### config.mk
export PLATFORM = ihp-sg13g2
export DESIGN_NAME = edge_event_arbiter
export DESIGN_NICKNAME = d
export VERILOG_FILES = /design/src/rtl/edge_event_arbiter.sv
export SDC_FILE = /design/constraint.sdc
export NUM_CORES = 1
export LEC_CHECK = 0
export ABC_AREA = 1
export BUFFER_PORTS_ARGS = -buffer_cell sg13g2_buf_2
export CAP_MARGIN = 25
export CORE_AREA = 20 20 83 86
export CTS_BUF_LIST = sg13g2_buf_8
export CTS_CLUSTER_SIZE = 5
export DETAILED_ROUTE_END_ITERATION = 6
export DIE_AREA = 0 0 103 106
export PLACE_DENSITY = 0.77
export SKIP_LAST_GASP = 1
export SYNTH_ARGS = -nofsm -noshare
export SYNTH_HDL_FRONTEND = slang
export SYNTH_SLANG_ARGS = --single-unit
export TNS_END_PERCENT = 100
### constraint.sdc
create_clock -name clk -period 1.3 [get_ports clk]
set_input_delay 0.26 -clock clk [delete_from_list [all_inputs] [get_ports clk]]
set_output_delay 0.26 -clock clk [all_outputs]
set_load 0.02 [all_outputs]
### src/rtl/edge_event_arbiter.sv
// Edge-detecting event arbiter: per-channel sticky pending flags are served
// round-robin onto a single valid/ready event port, with sticky lost-event flags.
module edge_event_arbiter #(
    parameter int unsigned N_CH  = 4,
    parameter int unsigned IDX_W = $clog2(N_CH),
    parameter int unsigned EDGE  = 0
) (
    input  logic             clk,
    input  logic             reset,
    input  logic [N_CH-1:0]  level,
    input  logic [N_CH-1:0]  enable,
    output logic             ev_valid,
    input  logic             ev_ready,
    output logic [IDX_W-1:0] ev_ch,
    output logic [N_CH-1:0]  pending,
    output logic [N_CH-1:0]  overflow,
    input  logic [N_CH-1:0]  clr_ovf
);

    typedef enum logic {
        IDLE  = 1'b0,
        OFFER = 1'b1
    } state_t;

    state_t           state;
    state_t           state_d;
    logic [N_CH-1:0]  dly;
    logic [N_CH-1:0]  edge_det;
    logic [N_CH-1:0]  offered;
    logic [N_CH-1:0]  acc;
    logic [IDX_W-1:0] last_grant;
    logic [IDX_W-1:0] last_grant_d;
    logic [IDX_W-1:0] ev_ch_d;
    logic [IDX_W-1:0] pick;
    logic             ev_valid_d;
    logic             found;
    int unsigned      search_idx;

    // Delay line; reset to 0 so a level already high at release reads as a rise
    always_ff @(posedge clk or posedge reset) begin
        if (reset) begin
            dly <= '0;
        end else begin
            dly <= level;
        end
    end

    always_comb begin
        edge_det = '0;
        if (EDGE == 0) begin
            edge_det = level & ~dly;
        end else if (EDGE == 1) begin
            edge_det = ~level & dly;
        end else begin
            edge_det = level ^ dly;
        end
    end

    // Which channel is on the port, and whether it is being taken this cycle
    always_comb begin
        offered = '0;
        for (int unsigned i = 0; i < N_CH; i++) begin
            offered[i] = ev_valid && (ev_ch == IDX_W'(i));
        end
        acc = offered & {N_CH{ev_ready}};
    end

    // A fresh edge re-arms pending even in its accept cycle; that is a new event
    always_ff @(posedge clk or posedge reset) begin
        if (reset) begin
            pending  <= '0;
            overflow <= '0;
        end else begin
            for (int unsigned i = 0; i < N_CH; i++) begin
                if (edge_det[i] && enable[i]) begin
                    pending[i] <= 1'b1;
                end else if (acc[i]) begin
                    pending[i] <= 1'b0;
                end else if (!enable[i] && !offered[i]) begin
                    pending[i] <= 1'b0;
                end

                if (edge_det[i] && enable[i] && pending[i] && !acc[i]) begin
                    overflow[i] <= 1'b1;
                end else if (clr_ovf[i]) begin
                    overflow[i] <= 1'b0;
                end
            end
        end
    end

    // Round-robin search starting just after the last granted channel
    always_comb begin
        pick       = last_grant;
        found      = 1'b0;
        search_idx = 0;
        for (int unsigned k = 1; k <= N_CH; k++) begin
            search_idx = (32'(last_grant) + k) % N_CH;
            if (!found && pending[IDX_W'(search_idx)]) begin
                found = 1'b1;
                pick  = IDX_W'(search_idx);
            end
        end
    end

    always_ff @(posedge clk or posedge reset) begin
        if (reset) begin
            state      <= IDLE;
            ev_valid   <= 1'b0;
            ev_ch      <= '0;
            last_grant <= IDX_W'(N_CH - 1);
        end else begin
            state      <= state_d;
            ev_valid   <= ev_valid_d;
            ev_ch      <= ev_ch_d;
            last_grant <= last_grant_d;
        end
    end

    always_comb begin
        state_d = state;
        case (state)
            IDLE:    if (|pending) state_d = OFFER;
            OFFER:   if (ev_ready) state_d = IDLE;
            default: state_d = IDLE;
        endcase
    end

    // Next values of the registered port; an offer is held until taken
    always_comb begin
        ev_valid_d   = ev_valid;
        ev_ch_d      = ev_ch;
        last_grant_d = last_grant;
        case (state)
            IDLE: begin
                if (|pending) begin
                    ev_valid_d = 1'b1;
                    ev_ch_d    = pick;
                end
            end
            OFFER: begin
                if (ev_ready) begin
                    ev_valid_d   = 1'b0;
                    last_grant_d = ev_ch;
                end
            end
            default: ev_valid_d = 1'b0;
        endcase
    end

endmodule

==> results by group, run 1 <==
Global route
  • Vias in the first global route: between 900 and 1k
  • Largest net degree at the start of global routing: 9
  • GRT Total Usage: 4.64%
  • Global route total overflow: 0
  • Initial antenna violation count: 0
  • First-pass GRT wire length: ~5400 µm

Floorplanning
  • Row Count: 16
  • Die Ht: 106 µm
  • Tap cells: 0
  • Core area: around 0.0038 mm²
  • Top Ports: 26
  • Die Span X: 103 µm
  • Die Area: between 0.01 and 0.015 mm²
  • Starting density of the core: 46.5%

Clocking
  • CTS tree: built
  • Root buf cell: buf_8
  • CTS H-tree lvls: 2
  • CTS sink cnt: 18
  • Number of post-CTS setup repair buffers: 0
  • CTS Buf Count: 5
  • Cts hold-fix bufs: 0
  • Worst-case clock buffer depth: 2
  • Clock Latency Late Sink: roughly 140 ps
  • Post-cts resize count: 0
  • Clk slew on worst S/H paths: 30 ps

Detailed routing
  • DR iter-0 viols: 56
  • WL final: 3330 µm
  • Post-DRT Antenna Nets: 0
  • Via count: 871
  • Wirelength per Cell: 21.5 µm
  • Drt pass-1 iters: 4
  • Drt drc: 0
  • Vias per cell: 5.62

Power
  • Comb power frac: 32.9%
  • Max VDD drop: 11.6 mV
  • Leakage: 113 nW
  • Clock Power Share: 20.1%
  • Total power: 2.17 mW
  • PwrDens: slightly above 1000 mW/mm²
  • Net Sw Frac: 31.9%
  • Sequential power share: 47.0%
  • P_sw: a little under 700 µW
  • Internal Pwr Total: 1.48 mW

Logic synthesis
  • Largest family of logic cells by synthesized area: simple AND/OR/NAND/NOR gates
  • Syn Std Cell Area: 0.00175 mm²
  • Synth Warn #: 1
  • Xor/xnor share of the synthesized area: 1.65%
  • Compound-gate portion of the synthesized area: between 10% and 20%
  • Synth area leaders: dfrbpq_1 50%, nand2_1 10%, o21ai_1 6.7%
  • Synth Net Count: 136
  • Sequential area share after synthesis: between 50% and 60%
  • Synthesized flop and latch total: 18
  • Simple-Gate Fraction of Synth Area: 29.5%
  • Syn Area/Cell: 14.5 µm²
  • Top cell type's share of synthesized area: approximately 50%
  • Mux contribution to synthesized area: 0%
  • Distinct cells, synth: 18
  • Area leader, netlist: dfrbpq_1
  • Mapped Cells: about 120

Finish
  • Fin cells: between 150 and 200
  • Layout cell share with drive strength beyond 1: 21.9%
  • Synth-to-Final Area Change: 19.0%
  • Multi-input gate area: 729 µm²
  • FF+latch area: 882 µm²
  • Layout Nets: 170
  • Antenna fix cells: 0
  • # fillers: 233
  • Core Util, Final: a little under three fifths

STA
  • Slew @ Worst Pin: 170 ps
  • Slew HR: 93.2%
  • Setup_tns: 0 ps
  • Hold WS: ~210 ps
  • Fin Clk Skew: ~2.0 ps
  • Max Clk Rate: 0.898 GHz
  • Final setup vio count: 0
  • Max-fanout violation count: 0
  • Count of pins over their slew limit: 0
  • Final hold vios: 0
  • Period utilization: 85.7%
  • Tmin final: 1110 ps
  • RSZ-0062 raised after global routing: false

Run status
  • Status: complete, no violations

Hold path
  • Min-Delay Endpoint: dly[1]$_DFF_PP0_
  • HP Class: input port to flip-flop
  • Hold path startpoint: level[1]
  • Hold path cells: 1

Critical path
  • Crit path launch: last_grant[0]$_DFFE_PP1P_
  • CP arrival: 1130 ps
  • R2R Setup Slk: roughly 190 ps
  • Crit Reg-Reg Startpoint: last_grant[0]$_DFFE_PP1P_
  • Setup CP Type: flip-flop to flip-flop
  • Required time of the critical path: 1320 ps
  • FF-to-FF path depth: 9
  • Nature of the critical path endpoint: flip-flop
  • R2r endpoint: ev_ch[1]$_DFFE_PP0P_
  • Critical Path Source Type: flip-flop
  • Critical Path Fanout Max: 8

Place
  • Input/output buffers: 25
  • Final RePlAce weighted congestion: between 0.5 and 0.6
  • DP Wirelength: between 2000 and 3000 µm
  • Cell total after placement: 148

Run
  • Max cap viols: 0
==> registers in the layout, summed over array words and instances, names as in the netlist <==
signal and flops:
dly 4, ev_ch 2, ev_valid 1, last_grant 2
overflow 4, pending 4, state 1
==> kinds of logic after synthesis <==
group | Yosys count
xor gates and xnor gates | 2
DFF | 18
AOI/OAI and AO/OA | 20
buffers and inverters | 19
and+or+nand+nor | 62
==> synth_stat cells (all sizes together) <==
master,count
dfrbpq,18
nor3,3
inv,18
nand3,6
xor2,1
nor2b,1
o21ai,13
nand2,27
nand2b,5
buf,1
nor4,2
nand3b,4
a21oi,6
a22oi,1
xnor2,1
nor2,14
==> power groups by stage <==
stage	combinational [mW]	sequential [mW]	clock [mW]
after global routing	0.797	1.04	0.466
after global placement	0.672	1.02	0
after CTS	0.709	1.02	0.443
after floorplan	0.533	1.05	0
after detailed placement	0.706	1.03	0
final	0.713	1.02	0.435
==> cell usage in the layout (no fill, tap or decap) <==
cell type / netlist / routed
dfrbpq_1: 18 / 18
inv_1: 18 / 20
nor2_2: 1 / 1
a22oi_1: 1 / 1
o21ai_1: 13 / 13
nor4_1: 2 / 2
xnor2_1: 1 / 1
nor3_1: 3 / 3
buf_2: 0 / 26
buf_1: 0 / 2
nand2_2: 2 / 2
nor2_1: 13 / 13
a21oi_1: 6 / 6
nand3_1: 6 / 6
nand2_1: 25 / 25
nand3b_1: 4 / 4
xor2_1: 1 / 1
nor2b_1: 1 / 1
nand2b_1: 5 / 5
buf_8: 0 / 5
==> area by class of cell <==
| cell class | instances | share of cell area, % |
|---|---|---|
| Timing Repair Buffer | 28 | 12.0 |
| Inverter | 18 | 4.69 |
| Sequential cell | 18 | 42.2 |
| Multi-Input combinational cell | 84 | 34.9 |
| Clock buffer | 5 | 5.65 |
| Clock inverter | 2 | 0.521 |
==> per-stage QoR <==
stage               cell area (µm²)  setup slack (ps)
floorplan                      1750               399
global placement               1960               292
detailed placement             1960               206
CTS                            2090               200
global route                   2090              76.8
finish                         2090               186
==> worst max path at each step <==
stage                                      end  depth (start not counted)  slack [ps]
after CTS                 ev_ch[1]$_DFFE_PP0P_                          9         200
after global routing      ev_ch[1]$_DFFE_PP0P_                          8          80
after floorplan           ev_ch[1]$_DFFE_PP0P_                          9         400
after global placement    ev_ch[1]$_DFFE_PP0P_                          9         290
after detailed placement  ev_ch[1]$_DFFE_PP0P_                          9         210
final                     ev_ch[1]$_DFFE_PP0P_                          9         190
==> critical path, stage by stage (launching register included) <==
cell and delay (ps):
dfrbpq_1 200, buf_1 170, xor2_1 200, nor2_1 90
nor2_2 100, nand2_2 60, nand2_1 40, nand3_1 70
nand2_1 40, nand2_1 40
==> per-layer routing <==
metal	share of wire, %	routed length, µm	GRT usage, %
Metal3	44	1480	7.31
Metal2	54	1790	12.0
Metal4	1.8	60	0
Metal5	0	0	0
Power figures use the tool's default switching activity.
==> run 2: changes to the inputs <==
--- a/config.mk
+++ b/config.mk
@@ -8,11 +8,11 @@
 export ABC_AREA = 1
 export BUFFER_PORTS_ARGS = -buffer_cell sg13g2_buf_2
 export CAP_MARGIN = 25
-export CORE_AREA = 20 20 83 86
+export CORE_AREA = 25 25 88 91
 export CTS_BUF_LIST = sg13g2_buf_8
 export CTS_CLUSTER_SIZE = 5
 export DETAILED_ROUTE_END_ITERATION = 6
-export DIE_AREA = 0 0 103 106
+export DIE_AREA = 0 0 113 116
 export PLACE_DENSITY = 0.77
 export SKIP_LAST_GASP = 1
 export SYNTH_ARGS = -nofsm -noshare
==> results by group, run 2 (synthesis gave the netlist of run 1 again) <==
Run status
  • Status: complete, no violations

Critical path
  • Crit Reg-Reg Startpoint: last_grant[0]$_DFFE_PP1P_
  • CP arrival: 1130 ps
  • Crit path depth: 8
  • Critical path cell sequence: buf_1, xnor2_1, nor2_1, nor2_2, o21ai_1, nand2_1, nand3_1, nand2_1
  • Critical Path Source Type: flip-flop
  • Nature of the critical path endpoint: flip-flop
  • Max stage delay on crit path: around 200 ps
  • Most frequent CP cell: nand2_1
  • Cell at the slowest stage of the critical path: dfrbpq_1
  • Crit path launch: last_grant[0]$_DFFE_PP1P_
  • Cell family with most CP delay: simple AND/OR/NAND/NOR gates
  • Critical Path Fanout Max: 8
  • Required time of the critical path: 1320 ps
  • FF-to-FF path depth: 8
  • WP buf/inv: 1
  • Setup CP Type: flip-flop to flip-flop

STA
  • Setup_tns: 0 ps
  • Fin Clk Skew: 1.62 ps
  • Slew HR: between 90% and 100%
  • Max-fanout violation count: 0
  • Period utilization: a little under nine tenths
  • Final worst slack: about 190 ps
  • Count of pins over their slew limit: 0
  • RSZ-0062 raised after global routing: false
  • Max Clk Rate: 0.903 GHz
  • Tmin final: around 1100 ps
  • Final setup vio count: 0
  • Final hold vios: 0
  • Slew @ Worst Pin: between 150 and 200 ps

Floorplanning
  • Die Ht: 116 µm
  • Top Ports: 26
  • Core area: 0.00401 mm²
  • Starting density of the core: 43.8%
  • Die Span X: 113 µm
  • Die Area: 0.0131 mm²
  • Row Count: 17
  • Tap cells: 0

Place
  • Placed cell areas: slightly below 0.002 mm²
  • Final RePlAce weighted congestion: 0.512
  • Input/output buffers: 25
  • DP Wirelength: around 2800 µm
  • Post-place setup slack: 215 ps

Detailed routing
  • Wirelength per Cell: 21.6 µm
  • Vias per cell: between 5 and 6
  • WL Metal3: between 1500 and 2000 µm
  • WL final: 3350 µm
  • DR iter-0 viols: 47
  • Drt pass-1 iters: 4
  • WL Metal4: 141 µm
  • Drt drc: 0
  • Post-DRT Antenna Nets: 0
  • DRT Metal2 WL: 1690 µm
  • Via count: 864

Clocking
  • CTS sink cnt: 18
  • Clock Latency Late Sink: roughly 140 ps
  • Root buf cell: buf_8
  • Clk slew on worst S/H paths: 20 ps
  • Cts hold-fix bufs: 0
  • Number of post-CTS setup repair buffers: 0
  • CTS H-tree lvls: 2
  • CTS Buf Count: 5
  • Post-cts resize count: 0
  • Worst-case clock buffer depth: 2
  • CTS tree: built

Finish
  • Most frequent cells in the layout: 26 x buf_2, 25 x nand2_1, 20 x inv_1
  • Layout cell share with drive strength beyond 1: 21.9%
  • Synth-to-Final Area Change: 19.0%
  • # fillers: 259
  • Top flop regs: dly: 4 flops, overflow: 4 flops, pending: 4 flops
  • Commonest non-fill, non-tap cell in the layout: buf_2
  • Antenna fix cells: 0
  • Layout Nets: 170
  • Design Area, Final: 0.00209 mm²

Power
  • PwrDens: 1030 mW/mm²
  • Max VDD drop: 7.03 mV
  • Leakage: 126 nW

Global route
  • Initial antenna violation count: 0
  • First-pass GRT wire length: 5410 µm
  • Largest net degree at the start of global routing: 9
  • Global route total overflow: 0
  • Vias in the first global route: 884
  • GRT Total Usage: approximately 3.8%

Run
  • Max cap viols: 0

Hold path
  • Hold path cells: 1
  • Hold path startpoint: level[3]
  • HP Class: input port to flip-flop
[run 2: cell counts in the layout (fill, tap and decap cells not counted)]
Identical to the previous run, type by type.
[run 2: stage by stage]
stage | utilization [%] | hold slack (ps) | instances | power (mW)
2_1_floorplan | - | 283 | 121 | 1.58
3_3_place_gp | 48.9 | 277 | 148 | 1.70
3_5_place_dp | 48.9 | 285 | 148 | 1.74
4_1_cts | 52.1 | 215 | 155 | 2.17
5_1_grt | 52.1 | 214 | 155 | 2.31
6_report | 52.1 | 218 | 155 | 2.16
[run 2: path summary, 6_finish.rpt]
check | end | slack [ps]
max | ev_ch[0]$_DFFE_PP0P_ | 190
min | dly[3]$_DFF_PP0_ | 220
max reg2reg | ev_ch[0]$_DFFE_PP0P_ | 190
min reg2reg | overflow[0]$_DFFE_PP0P_ | 290
max in group asynchronous | overflow[0]$_DFFE_PP0P_ | 630
min in group asynchronous | dly[3]$_DFF_PP0_ | 440
[run 2: layout make-up]
class	count	area, µm²	area share, %
Timing Repair Buffer	28	250	12.0
Inverter	18	98.0	4.69
Clock inverter	2	10.9	0.521
Sequential cell	18	882	42.2
Multi-Input combinational cell	84	729	34.9
Clock buffer	5	118	5.65
[run 2: metal layers]
metal   GRT usage, %  vias to the layer above  part of all wire, %
Metal1             -                      473                    -
Metal2          8.61                      367                   51
Metal3          6.49                       24                   45
Metal4         0.316                        0                  4.2
Metal5             0                        -                    0
[run 2: report_power, final]
group	switching [mW]	internal [mW]
clock network	0.141	0.287
logic	0.450	0.265
registers	0.0926	0.925
[run 2: worst reg2reg max path, stage by stage (launching register included)]
cell	delay, ps
dfrbpq_1	200
buf_1	170
xnor2_1	180
nor2_1	90
nor2_2	110
o21ai_1	80
nand2_1	50
nand3_1	70
nand2_1	40
